--- config.mk ---
export PLATFORM = ihp-sg13g2
export DESIGN_NAME = dcache_controller
export DESIGN_NICKNAME = d
export VERILOG_FILES = /design/src/rtl/dcache_controller.sv
export SDC_FILE = /design/constraint.sdc
export NUM_CORES = 1
export LEC_CHECK = 0
export CORE_ASPECT_RATIO = 2
export CORE_MARGIN = 24
export CORE_UTILIZATION = 50
export DETAILED_ROUTE_END_ITERATION = 7
export DONT_BUFFER_PORTS = 1
export PLACE_DENSITY = 0.7
export SYNTH_ARGS = -nofsm -noshare
export SYNTH_HDL_FRONTEND = slang
export SYNTH_SLANG_ARGS = --single-unit
--- constraint.sdc ---
create_clock -name CLK -period 3.42 [get_ports CLK]
set_input_delay 0.342 -clock CLK [delete_from_list [all_inputs] [get_ports CLK]]
set_output_delay 0.342 -clock CLK [all_outputs]
set_load 0.005 [all_outputs]
--- src/rtl/dcache_controller.sv ---
// dcache_controller: direct-mapped, write-through/no-allocate data cache sequencer
// with a sequential flush and saturating hit/miss counters.
module dcache_controller #(
   parameter int DATA_WIDTH        = 32,
   parameter int SET_ADDRESS_WIDTH = 3,
   parameter int TAG_WIDTH         = 27,
   parameter int BYTE_WIDTH        = 8,
   parameter int CNT_WIDTH         = 16
) (
   input  logic                               CLK,
   input  logic                               RST,
   input  logic                               cpu_req,
   input  logic [DATA_WIDTH/BYTE_WIDTH-1:0]   cpu_be,
   input  logic [DATA_WIDTH-1:0]              cpu_addr,
   input  logic [DATA_WIDTH-1:0]              cpu_wdata,
   output logic [DATA_WIDTH-1:0]              cpu_rdata,
   output logic                               stall,
   input  logic                               flush,
   output logic                               flush_busy,
   output logic                               mem_req,
   output logic                               mem_we,
   output logic [DATA_WIDTH/BYTE_WIDTH-1:0]   mem_be,
   output logic [DATA_WIDTH-1:0]              mem_addr,
   output logic [DATA_WIDTH-1:0]              mem_wdata,
   input  logic [DATA_WIDTH-1:0]              mem_rdata,
   input  logic                               mem_ready,
   output logic [CNT_WIDTH-1:0]               hit_count,
   output logic [CNT_WIDTH-1:0]               miss_count
);
   localparam int NB = DATA_WIDTH / BYTE_WIDTH;
   localparam int NS = 2 ** SET_ADDRESS_WIDTH;

   typedef enum logic [2:0] {IDLE, RD_MISS, WR_THRU, RESPOND, FLUSH} state_t;
   state_t state, state_nxt;

   logic [NS-1:0]                valid;
   logic [TAG_WIDTH-1:0]         tag_array [NS];
   logic [DATA_WIDTH-1:0]        data_array [NS];
   logic [DATA_WIDTH-1:0]        rdata_q;
   logic [SET_ADDRESS_WIDTH-1:0] set_idx, lset, flush_idx;
   logic [TAG_WIDTH-1:0]         tag, ltag;
   logic                         hit, hit_q, load, accept, done;

   assign set_idx    = cpu_addr[SET_ADDRESS_WIDTH+1:2];
   assign tag        = cpu_addr[DATA_WIDTH-1:SET_ADDRESS_WIDTH+2];
   // mem_addr doubles as the latched request address once IDLE is left
   assign lset       = mem_addr[SET_ADDRESS_WIDTH+1:2];
   assign ltag       = mem_addr[DATA_WIDTH-1:SET_ADDRESS_WIDTH+2];
   assign load       = ~|cpu_be;
   assign hit        = valid[set_idx] && tag_array[set_idx] == tag;
   assign accept     = state == IDLE && cpu_req && !flush;
   assign done       = (state == RD_MISS || state == WR_THRU) && mem_ready;
   assign stall      = cpu_req && !(state == IDLE && !flush && load && hit) && state != RESPOND;
   assign cpu_rdata  = (state == IDLE && load && hit) ? data_array[set_idx] : rdata_q;
   assign flush_busy = state == FLUSH;

   always_comb begin
      state_nxt = state;
      unique case (state)
         IDLE:             state_nxt = flush ? FLUSH : (cpu_req && !(load && hit)) ? (load ? RD_MISS : WR_THRU) : IDLE;
         RD_MISS, WR_THRU: state_nxt = mem_ready ? RESPOND : state;
         RESPOND:          state_nxt = IDLE;
         FLUSH:            state_nxt = (flush_idx == '1) ? IDLE : FLUSH;
         default:          state_nxt = IDLE;
      endcase
   end

   always_ff @(posedge CLK) begin
      if (RST) begin
         state      <= IDLE;
         valid      <= '0;
         flush_idx  <= '0;
         mem_req    <= 1'b0;
         mem_we     <= 1'b0;
         mem_be     <= '0;
         mem_addr   <= '0;
         mem_wdata  <= '0;
         rdata_q    <= '0;
         hit_count  <= '0;
         miss_count <= '0;
      end else begin
         state <= state_nxt;
         if (accept && !(load && hit)) begin
            mem_req   <= 1'b1;
            mem_we    <= !load;
            mem_be    <= cpu_be;
            mem_addr  <= cpu_addr & ~DATA_WIDTH'(3);
            mem_wdata <= cpu_wdata;
            hit_q     <= hit;
         end
         if (done) mem_req <= 1'b0;
         if (state == RD_MISS && mem_ready) begin
            valid[lset] <= 1'b1;
            rdata_q     <= mem_rdata;
         end
         if (accept && hit && !(&hit_count)) hit_count <= hit_count + CNT_WIDTH'(1);
         if (accept && !hit && !(&miss_count)) miss_count <= miss_count + CNT_WIDTH'(1);
         // flush_idx wraps back to 0 after the last set, ready for the next flush
         if (state == FLUSH) begin
            valid[flush_idx] <= 1'b0;
            flush_idx        <= flush_idx + SET_ADDRESS_WIDTH'(1);
         end
      end
   end

   always_ff @(posedge CLK) begin
      if (state == RD_MISS && mem_ready) begin
         tag_array[lset]  <= ltag;
         data_array[lset] <= mem_rdata;
      end
      for (int i = 0; i < NB; i++)
         if (state == WR_THRU && mem_ready && hit_q && mem_be[i])
            data_array[lset][i*BYTE_WIDTH +: BYTE_WIDTH] <= mem_wdata[i*BYTE_WIDTH +: BYTE_WIDTH];
   end
endmodule

==> results.md, run 1 <==
- Synth top area share: 55.7%
- Metal3 Use GR: 13.1%
- Die ar.: roughly 140000 um^2
- Core area: 108000 um^2
- CP startpoint kind: flop
- # H-tree levels: 4
- R2R depth: 11
- Flop-to-flop setup slack: 1.04 ns
- Mean post-synth cell area: about 21 um^2
- Commonest cells post-synth: dfrbpq_1 (619), mux2_1 (381), nand2_1 (227)
- Cell Count, Final, Fillers Out: 3152
- Pleak: about 3200 nW
- Synth warnings: 1
- Crit-path max cell delay: 0.30 ns
- Via density: 6.14
- Vias in the first global route: between 15000 and 20000
- Cells along the critical path: mux4_1 -> mux2_1 -> xnor2_1 -> nand4_1 -> nor4_2 -> nand4_1 -> or2_1 -> buf_4 -> buf_1 -> mux2_1
- Global Route Metal2 Usage: 25.3%
- Setup TNS Final: 0 ns
- Tcrit/Tclk final: between 80% and 90%
- Starting Density: 50.6%
- Worst EP arrival: 2.44 ns
- Share of cells above drive strength 1: 3.62%
- Die H: ~510 um
- # Taps: 0
- Wire per inst: 33.1 um
- Worst-skew pair later-pin latency: 0.33 ns
- Status: finished with violations
- Metal3 wire length: 41.2 mm
- Slew margin rel.: 69.8%
- Inserted Clock Buffers: 95
- Synthesized area: between 50000 and 60000 um^2
- Global placer's final weighted congestion: 0.580
- Root Buffer: buf_16
- Setup ws final: 0.639 ns
- Total gr overflow: 0
- Final ANT Viol Nets: 0
- CP Data Required Time: ~3.1 ns
- Slowest cell on crit path: nand4_1
- Final setup violation count: 0
- R2r startpoint: tag_array[7][11]
- Antenna diodes: 0
- CTS clk-pin slew, worst paths: 0.02 ns
- Fin. Hold Viols: 0
- Vias: 19400
- Hold slack: 0.101 ns
- Router iterations before antenna repair: 4
- Nets: 3256
- Synth area leader: dfrbpq_1
- Boundary Pins: 241
- Total number of cells along the worst setup path: 10
- # resized after CTS: 0
- First-pass GRT wire length: ~160 mm
- Yosys reg bits: 619
- CTS tree: done
- Metal2 Routed Length: about 60 mm
- WHS Path Cells: 1
- CTS Buffer Depth: 3
- R2r endpoint: mem_addr[12]
- Failing checks: max-fanout violations
- Crit-path leading delay family: simple AND/OR/NAND/NOR gates
- Count leader, synth: dfrbpq_1
- Maximum vdd drop: 5.95 mV
- Post-DP HPWL: 78.1 mm
- Top FF cell, synth: dfrbpq_1
- Horiz. Die Dim: 281 um
- CP Capture Type: primary output
- Finished Core Util: 57.6%
- Min-Delay Path Class: input pin to flop
- Tot GR Track Use: 9.32%
- Power Density: between 200 and 300 nW/um^2
- Worst slack, placed: 0.472 ns
- Gate Count Post-Synth: 2538
- Total wire length: 104 mm
- Largest net degree at the start of global routing: 214
- Max-fanout violation count: 1
- 1st-iter DRT viols: 968
- Initial antenna violation count: 0
- Port-buffer cells: 0
- Worst setup path end: cpu_rdata[30]
- Distinct cell type count after synthesis: 33
- Slew Limit Fails: 0
- Top Usage Layer GRT: Metal2
- Post-route DRC: 0
- Critical path buffer and inverter count: 2
- Fmax: 360 MHz
- WS Path Type: flop to primary output
- RSZ-0062 raised after global routing: false
- Hold buffers post-CTS: 0
- Crit path launch: tag_array[7][11]
- Clk sinks: 619
- Metal4 wire length: 2.08 mm
- Placed Instances: a little over 3000
- Row Count: 122
- Max Clock Skew: 0.0146 ns
- Largest cells by area after synthesis: dfrbpq_1 (56%), mux2_1 (13%), mux4_1 (8.4%)
- Critical path fanouts, max: 8
- Period minus WS final: 2.78 ns
- Max-cap viol count: 0
- Worst slew pin tran: 0.756 ns
- Metal4 Use GR: less than 1%
- P&R area growth vs syn: 13.8%
- Register area share after synthesis: 55.7%
- Post-CTS Setup Inserts: 0
[worst min-delay path by stage]
stage | startpoint | to | slack [ns]
after global placement | data_array[2][8] | data_array[2][8] | 0.27
after floorplan | data_array[1][0] | data_array[1][0] | 0.26
after global routing | mem_rdata[20] | rdata_q[20] | 0.04
after CTS | mem_rdata[17] | rdata_q[17] | 0.04
after detailed placement | data_array[2][16] | data_array[2][16] | 0.28
final | RST | rdata_q[18] | 0.10
[per-stage QoR]
step           power, mW  instance area (um^2)
2_1_floorplan       11.0                 58900
3_3_place_gp        11.0                 57500
3_5_place_dp        11.1                 57500
4_1_cts             17.4                 62000
5_1_grt             17.7                 62000
6_report            17.3                 62000
[cells in the final DEF, fill, tap and decap left out, types with 8 or more instances in the layout]
cell type and count:
dfrbpq_1 619, tiehi 619, mux2_1 381, nand2_1 227, a21oi_1 220, nor2_1 185, nor2b_1 175, buf_1 164
o21ai_1 159, mux4_1 120, buf_16 98, xnor2_1 25, or3_1 21, nor3_1 20, inv_1 18, nand4_1 17
nand3_1 15, and2_1 12, buf_2 11, and3_1 8
[layout make-up]
cell class | count | area (um^2)
clock buffer | 98 | 4450
fill | 5318 | 45600
inverter | 18 | 98.0
multi-input combinational | 1618 | 21300
sequential | 619 | 30300
tie | 621 | 4510
timing repair buffer | 178 | 1340
[per-layer routing]
metal | vias up | share of wire [%]
Metal2 | 9034 | 58
Metal1 | 10000 | -
Metal5 | - | 0
Metal4 | 0 | 2.0
Metal3 | 321 | 40
[registers in the layout, indices dropped and copies added, names as in the netlist, 3 cells and up]
register    flops
data_array    256
mem_wdata      32
valid           8
rdata_q        32
tag_array     216
miss_count     16
mem_be          4
hit_count      16
flush_idx       3
mem_addr       30
state           3
[worst reg2reg max path: cells and delay by family, from the launching register on]
kind                      cells  stage delay (ns)
xor gates and xnor gates      1             0.11
buffers and inverters         3             0.49
DFF                           1             0.18
muxes                         3             0.48
and+or+nand+nor               4             1.01
[power by group]
group | switching (mW) | internal [mW] | total, mW
logic | 0.309 | 0.370 | 0.679
clock network | 2.16 | 4.16 | 6.32
registers | 0.118 | 10.2 | 10.3
[kinds of logic after synthesis]
logic type | share of synthesized area, %
AOI/OAI and AO/OA | 6.43
and+or+nand+nor | 10.7
other | 0.0267
muxes | 21.1
xor gates and xnor gates | 0.800
buffers and inverters | 5.24
DFF | 55.7
No activity file was read; power rests on OpenSTA's default activity.
==> run 2, diff against run 1 <==
clock period = 2.7 ns   (was 3.42 ns; I/O delays follow)
==> run 2 against run 1 <==
Compared with the run above: the run ends with max-fanout violations, negative setup slack unresolved; combinational power is 35% higher; clock skew is 0.0012 ns lower; worst hold slack worse by 0.068 ns; final cell count is 1.9% higher; power is 27% higher; clock power is 26% higher.
==> results.md, run 2 (synthesized netlist as in run 1, its figures left out) <==
- CP Capture Type: flop
- Worst EP arrival: 2.94 ns (+0.50 ns)
- Flop-to-flop setup slack: -0.05 ns (-1.09 ns)
- Cell Count, Final, Fillers Out: 3211 (+1.9%)
- Most flop-heavy register: data_array
- Row Count: 122 (unchanged)
- Tot Pwr: 22.0 mW (+27%)
- Max reg flops: 256 (unchanged)
- Die ar.: 145000 um^2 (unchanged)
- Share of cells above drive strength 1: 4.86% (+1.2 points)
- R2r endpoint: hit_count[7]
- Min-Delay Path Class: input pin to flop
- Slew margin rel.: 80.4% (+11 points)
- Finished Core Util: 58.7% (+1.1 points)
- RSZ-0062 raised after global routing: true
- CTS tree: done
- Die H: 515 um (unchanged)
- Inserted Clock Buffers: 95 (unchanged)
- Maximum vdd drop: 7.68 mV (+29%)
- P&R area growth vs syn: 16.0%
- Min-Delay Startpoint: RST
- Worst slack, placed: -0.260 ns (-0.732 ns)
- R2r startpoint: tag_array[3][22]
- Worst Hold End: rdata_q[13]
- Total wire length: 106 mm (+1.9%)
- Final setup violation count: 39 (+39)
- CP startpoint kind: flop
- Period minus WS final: 2.75 ns
- Largest net degree at the start of global routing: 214 (unchanged)
- Horiz. Die Dim: 281 um (unchanged)
- Post-DP HPWL: 78.8 mm (+0.95%)
- Setup ws final: -0.0502 ns (-0.689 ns)
- Root Buffer: buf_16
- Cell area after layout: 63200 um^2 (+1.9%)
- Sequential Area: 30300 um^2 (about the same)
- Post-route DRC: 0 (unchanged)
- Vias: 19800 (+2.0%)
- # Taps: 0 (unchanged)
- Boundary Pins: 241 (unchanged)
- Via density: 6.15 (+0.14%)
- Max-fanout violation count: 1 (unchanged)
- Pleak: 3180 nW (-1.7%)
- CTS clk-pin slew, worst paths: 0.03 ns (about the same)
- First-pass GRT wire length: 160 mm (+1.7%)
- Multi-input logic area: 21300 um^2 (+0.28%)
- Wire per inst: 33.1 um (about the same)
- Biggest regs: data_array (256), tag_array (216)
- Commonest cells after routing, fill and taps aside: tiehi (619), dfrbpq_1 (617), mux2_1 (381)
- Core area: 108000 um^2 (unchanged)
- DP Area: 58000 um^2 (+0.83%)
- Worst slew pin tran: 0.491 ns (-0.266 ns)
- Antenna diodes: 0 (unchanged)
- Metal3 wire length: 41.5 mm (+0.82%)
- Fillers: 5294 (-0.45%)
- CP Data Required Time: 2.89 ns (-0.19 ns)
- WS Path Type: flop to flop
- 1st-iter DRT viols: 1038 (+7.2%)
- Hold slack: 0.0323 ns (-0.0684 ns)
- Metal4 wire length: 1.89 mm (-9.2%)
- Worst-skew pair later-pin latency: 0.33 ns (about the same)
- Fmax: 364 MHz
- WHS Path Cells: 1 (unchanged)
- Total gr overflow: 0 (unchanged)
- Metal2 Routed Length: 62.9 mm (+3.1%)
- Failing checks: max-fanout violations, negative setup slack
- Setup TNS Final: -0.819 ns (-0.819 ns)
- Fin. Hold Viols: 0 (unchanged)
- R2R depth: 20 (+9)
- Max Clock Skew: 0.0133 ns (-0.00121 ns)
- Power Density: 348 nW/um^2 (+24%)
- Max-cap viol count: 0 (unchanged)
- Starting Density: 50.6% (unchanged)
- CTS Buffer Depth: 3 (unchanged)
- Initial antenna violation count: 0 (unchanged)
- Tcrit/Tclk final: 102%
- # H-tree levels: 4 (unchanged)
- Global placer's final weighted congestion: 0.574 (-1.0%)
- Nets: 3315 (+1.8%)
- Slew Limit Fails: 0 (unchanged)
- Clk sinks: 619 (unchanged)
- Tot GR Track Use: 9.45% (+0.13 points)
- Critical path fanouts, max: 8 (unchanged)
- Placed Instances: 3069 (+0.49%)
- Status: finished with violations
- Vias in the first global route: 20200 (+1.3%)
- Most common cell after layout, fill and taps aside: tiehi
- Port-buffer cells: 0 (unchanged)
- Router iterations before antenna repair: 5 (+1)
- Final ANT Viol Nets: 0 (unchanged)
[run 2: cell types whose count changed in the layout (fill, tap and decap cells not counted), sizes merged]
cell / delta
buf: +31
dlygate4sd3: +28
[run 2: report_power, final]
part | internal, mW | switching [mW] | total, mW
clock | 5.27 | 2.71 | 7.98
sequential | 12.9 | 0.151 | 13.1
combinational | 0.516 | 0.402 | 0.918
[run 2: final cells by class]
| cell class | instances | share of cell area (%) |
|---|---|---|
| inverter | 18 | 0.155 |
| clock buffer | 98 | 7.04 |
| tie | 621 | 7.13 |
| timing repair buffer | 237 | 3.92 |
| sequential | 619 | 48.0 |
| multi-input combinational | 1618 | 33.7 |
[run 2: how the worst max path moves through the flow]
stage	slack [ns]	to	cells after the start	from
2_1_floorplan	0.62	cpu_rdata[10]	13	cpu_addr[4]
3_3_place_gp	-0.13	cpu_rdata[9]	12	cpu_addr[2]
3_5_place_dp	-0.26	mem_addr[30]	13	cpu_addr[2]
4_1_cts	-0.11	cpu_rdata[7]	12	tag_array[3][19]
5_1_grt	-0.42	cpu_rdata[10]	12	cpu_addr[2]
6_report	-0.05	hit_count[7]	20	tag_array[3][22]
[run 2: per-layer routing]
| layer | vias to the layer above | share of wire (%) | track usage, % |
|---|---|---|---|
| Metal2 | 9284 | 59 | 26.0 |
| Metal5 | - | 0 | 0 |
| Metal3 | 322 | 39 | 13.1 |
| Metal1 | 10100 | - | - |
| Metal4 | 0 | 1.8 | 0.0176 |
[run 2: repair_timing]
action / in CTS / in global routing
endpoints found under the setup margin: 32 / 41
setup buffers: 7 / 9
hold endpoints to repair: 27 / 1
hold buffers: 27 / 1
pin swaps: 4 / 6
gates resized for setup: 4 / 23
[run 2: worst max-delay path, stage by stage (launching register included)]
cell      delay [ns]
dfrbpq_1        0.19
mux4_1          0.19
mux2_1          0.12
xnor2_1         0.22
nand4_1         0.22
nor4_2          0.27
buf_2           0.16
buf_1           0.07
buf_1           0.06
buf_1           0.07
buf_1           0.07
buf_1           0.06
buf_1           0.06
buf_1           0.06
buf_1           0.07
buf_2           0.09
nand4_1         0.14
buf_4           0.16
buf_4           0.11
or3_1           0.14
a21oi_1         0.09
==> run 3, diff against run 2 <==
SKIP_LAST_GASP = 1   (was default)
==> run 3 against run 2 <==
Compared with the run above: the run still ends with max-fanout violations, negative setup slack unresolved; register-to-register slack about the same; combinational power about the same; first-iteration DRC count decreased by 3.1%; global-route usage unchanged; worst hold slack got worse by 0.00065 ns; core utilization fell by 0.096 points; critical path type unchanged; maximum frequency about the same; clock power barely moved; setup slack about the same; cell area decreased by 0.16%; clock skew hardly changed.
==> results.md, run 3 (synthesized netlist as in run 1, its figures left out) <==
- Initial antenna violation count: 0 (unchanged)
- Via density: 6.13 (-0.27%)
- Fmax: 364 MHz (about the same)
- Hold slack: 0.0317 ns (-0.000648 ns)
- Metal2 Routed Length: 63.0 mm (+0.24%)
- Die H: 515 um (unchanged)
- Status: finished with violations
- Post-route DRC: 0 (unchanged)
- Tot Pwr: 22.0 mW (unchanged)
- Max reg flops: 256 (unchanged)
- CP startpoint kind: flop
- # Taps: 0 (unchanged)
- P&R area growth vs syn: 15.8%
- Global placer's final weighted congestion: 0.574 (unchanged)
- Finished Core Util: 58.6% (-0.096 points)
- CTS clk-pin slew, worst paths: 0.03 ns (about the same)
- CP Data Required Time: 2.90 ns (about the same)
- CTS Buffer Depth: 3 (unchanged)
- Cell Count, Final, Fillers Out: 3211 (unchanged)
- Die ar.: 145000 um^2 (unchanged)
- Tcrit/Tclk final: 102% (about the same)
- Worst Hold End: rdata_q[13]
- Period minus WS final: 2.75 ns (-0.0000417 ns)
- Slew Limit Fails: 0 (unchanged)
- 1st-iter DRT viols: 1006 (-3.1%)
- Total wire length: 106 mm (about the same)
- Maximum vdd drop: 7.68 mV (about the same)
- Core area: 108000 um^2 (unchanged)
- RSZ-0062 raised after global routing: true
- Worst slack, placed: -0.260 ns (unchanged)
- Router iterations before antenna repair: 5 (unchanged)
- Fin. Hold Viols: 0 (unchanged)
- CP Capture Type: flop
- Worst slew pin tran: 0.502 ns (+0.0115 ns)
- Slew margin rel.: 80.0% (-0.46 points)
- Nets: 3315 (unchanged)
- CP dominant cell by count: buf_1
- Placed Instances: 3069 (unchanged)
- Power Density: 348 nW/um^2 (+0.16%)
- Row Count: 122 (unchanged)
- Failing checks: max-fanout violations, negative setup slack
- Max-cap viol count: 0 (unchanged)
- Antenna diodes: 0 (unchanged)
- WHS Path Cells: 1 (unchanged)
- R2r startpoint: tag_array[3][22]
- R2r endpoint: hit_count[7]
- Port-buffer cells: 0 (unchanged)
- WS Path Type: flop to flop
- Min-Delay Startpoint: RST
- Vias: 19700 (-0.27%)
- # H-tree levels: 4 (unchanged)
- Pleak: 3190 nW (+0.17%)
- Crit-path max cell delay: 0.28 ns (about the same)
- DP Area: 58000 um^2 (unchanged)
- Critical path buffer and inverter count: 12 (unchanged)
- Boundary Pins: 241 (unchanged)
- Most flop-heavy register: data_array
- Wire per inst: 33.1 um (about the same)
- Final ANT Viol Nets: 0 (unchanged)
- Critical path fanouts, max: 8 (unchanged)
- Metal3 wire length: 41.5 mm (about the same)
- Inserted Clock Buffers: 95 (unchanged)
- First-pass GRT wire length: 160 mm (unchanged)
- Cells along the critical path: mux4_1 -> mux2_1 -> xnor2_1 -> nand4_1 -> nor4_2 -> buf_2 -> buf_1 -> buf_1 -> buf_1 -> buf_1 -> buf_1 -> buf_1 -> buf_1 -> buf_1 -> buf_1 -> nand4_1 -> buf_4 -> buf_2 -> or3_1 -> a21oi_1
- Share of cells above drive strength 1: 4.42% (-0.44 points)
- Final setup violation count: 52 (+33%)
- R2R depth: 20 (unchanged)
- Worst EP arrival: 2.95 ns (about the same)
- Slowest cell on crit path: nor4_2
- Flop-to-flop setup slack: -0.05 ns (about the same)
- Max Clock Skew: 0.0136 ns (+0.000233 ns)
- Worst-skew pair later-pin latency: 0.33 ns (about the same)
- Horiz. Die Dim: 281 um (unchanged)
- Max-fanout violation count: 1 (unchanged)
- Biggest regs: data_array (256), tag_array (216)
- Setup ws final: -0.0501 ns (+0.0000417 ns)
- Root Buffer: buf_16
- Cell area after layout: 63100 um^2 (-0.16%)
- Largest net degree at the start of global routing: 214 (unchanged)
- Post-DP HPWL: 78.8 mm (unchanged)
- Tot GR Track Use: 9.45% (unchanged)
- CTS tree: done
- Starting Density: 50.6% (unchanged)
- Most common cell after layout, fill and taps aside: tiehi
- Clk sinks: 619 (unchanged)
- Vias in the first global route: 20200 (unchanged)
- Crit-path leading delay family: buffers and inverters
- Setup TNS Final: -1.17 ns (-0.352 ns)
- Commonest cells after routing, fill and taps aside: tiehi (619), dfrbpq_1 (617), mux2_1 (381)
- Total gr overflow: 0 (unchanged)
- Min-Delay Path Class: input pin to flop
- Metal4 wire length: 1.72 mm (-9.2%)
-- run 3: cell count changes in the layout (fill, tap and decap cells not counted) --
| cell | previous run | this run |
|---|---|---|
| nor3_2 | 6 | 1 |
| nor2_1 | 184 | 185 |
| and3_2 | 1 | 0 |
| nor2_2 | 1 | 0 |
| buf_1 | 165 | 172 |
| and3_1 | 7 | 8 |
| nor3_1 | 14 | 19 |
| buf_8 | 11 | 10 |
| buf_2 | 19 | 14 |
| buf_16 | 104 | 103 |
-- run 3: layout make-up --
class                      instances  area [um^2]
fill                            5296        44500
sequential                       619        30300
multi-input combinational       1618        21300
tie                              621         4510
clock buffer                      98         4450
timing repair buffer             237         2410
inverter                          18         98.0
-- run 3: how the worst max path moves through the flow --
stage / startpoint / cells past startpoint / slack, ns / end
floorplan: cpu_addr[4] / 13 / 0.62 / cpu_rdata[10]
global placement: cpu_addr[2] / 12 / -0.13 / cpu_rdata[9]
detailed placement: cpu_addr[2] / 13 / -0.26 / mem_addr[30]
CTS: tag_array[3][19] / 12 / -0.11 / cpu_rdata[7]
global route: cpu_addr[2] / 12 / -0.42 / cpu_rdata[12]
finish: tag_array[3][22] / 20 / -0.05 / hit_count[7]
-- run 3: routing by layer --
layer	track usage, %	share of wire [%]	up-vias
Metal3	13.1	39	274
Metal4	0.0176	1.6	0
Metal5	0	0	-
Metal2	26.0	59	9270
Metal1	-	-	10200
-- run 3: power breakdown --
group / switching (mW) / internal [mW] / total (mW)
logic: 0.401 / 0.516 / 0.917
registers: 0.150 / 12.9 / 13.1
clock network: 2.71 / 5.27 / 7.98
total: 3.26 / 18.7 / 22.0
-- run 3: timing repair --
action / in CTS / in global routing
endpoints found under the setup margin: 32 / 41
setup buffers: 7 / 9
hold buffers: 27 / 1
endpoints found under the hold margin: 27 / 1
pin swaps: 4 / 0
gates resized for setup: 4 / 4
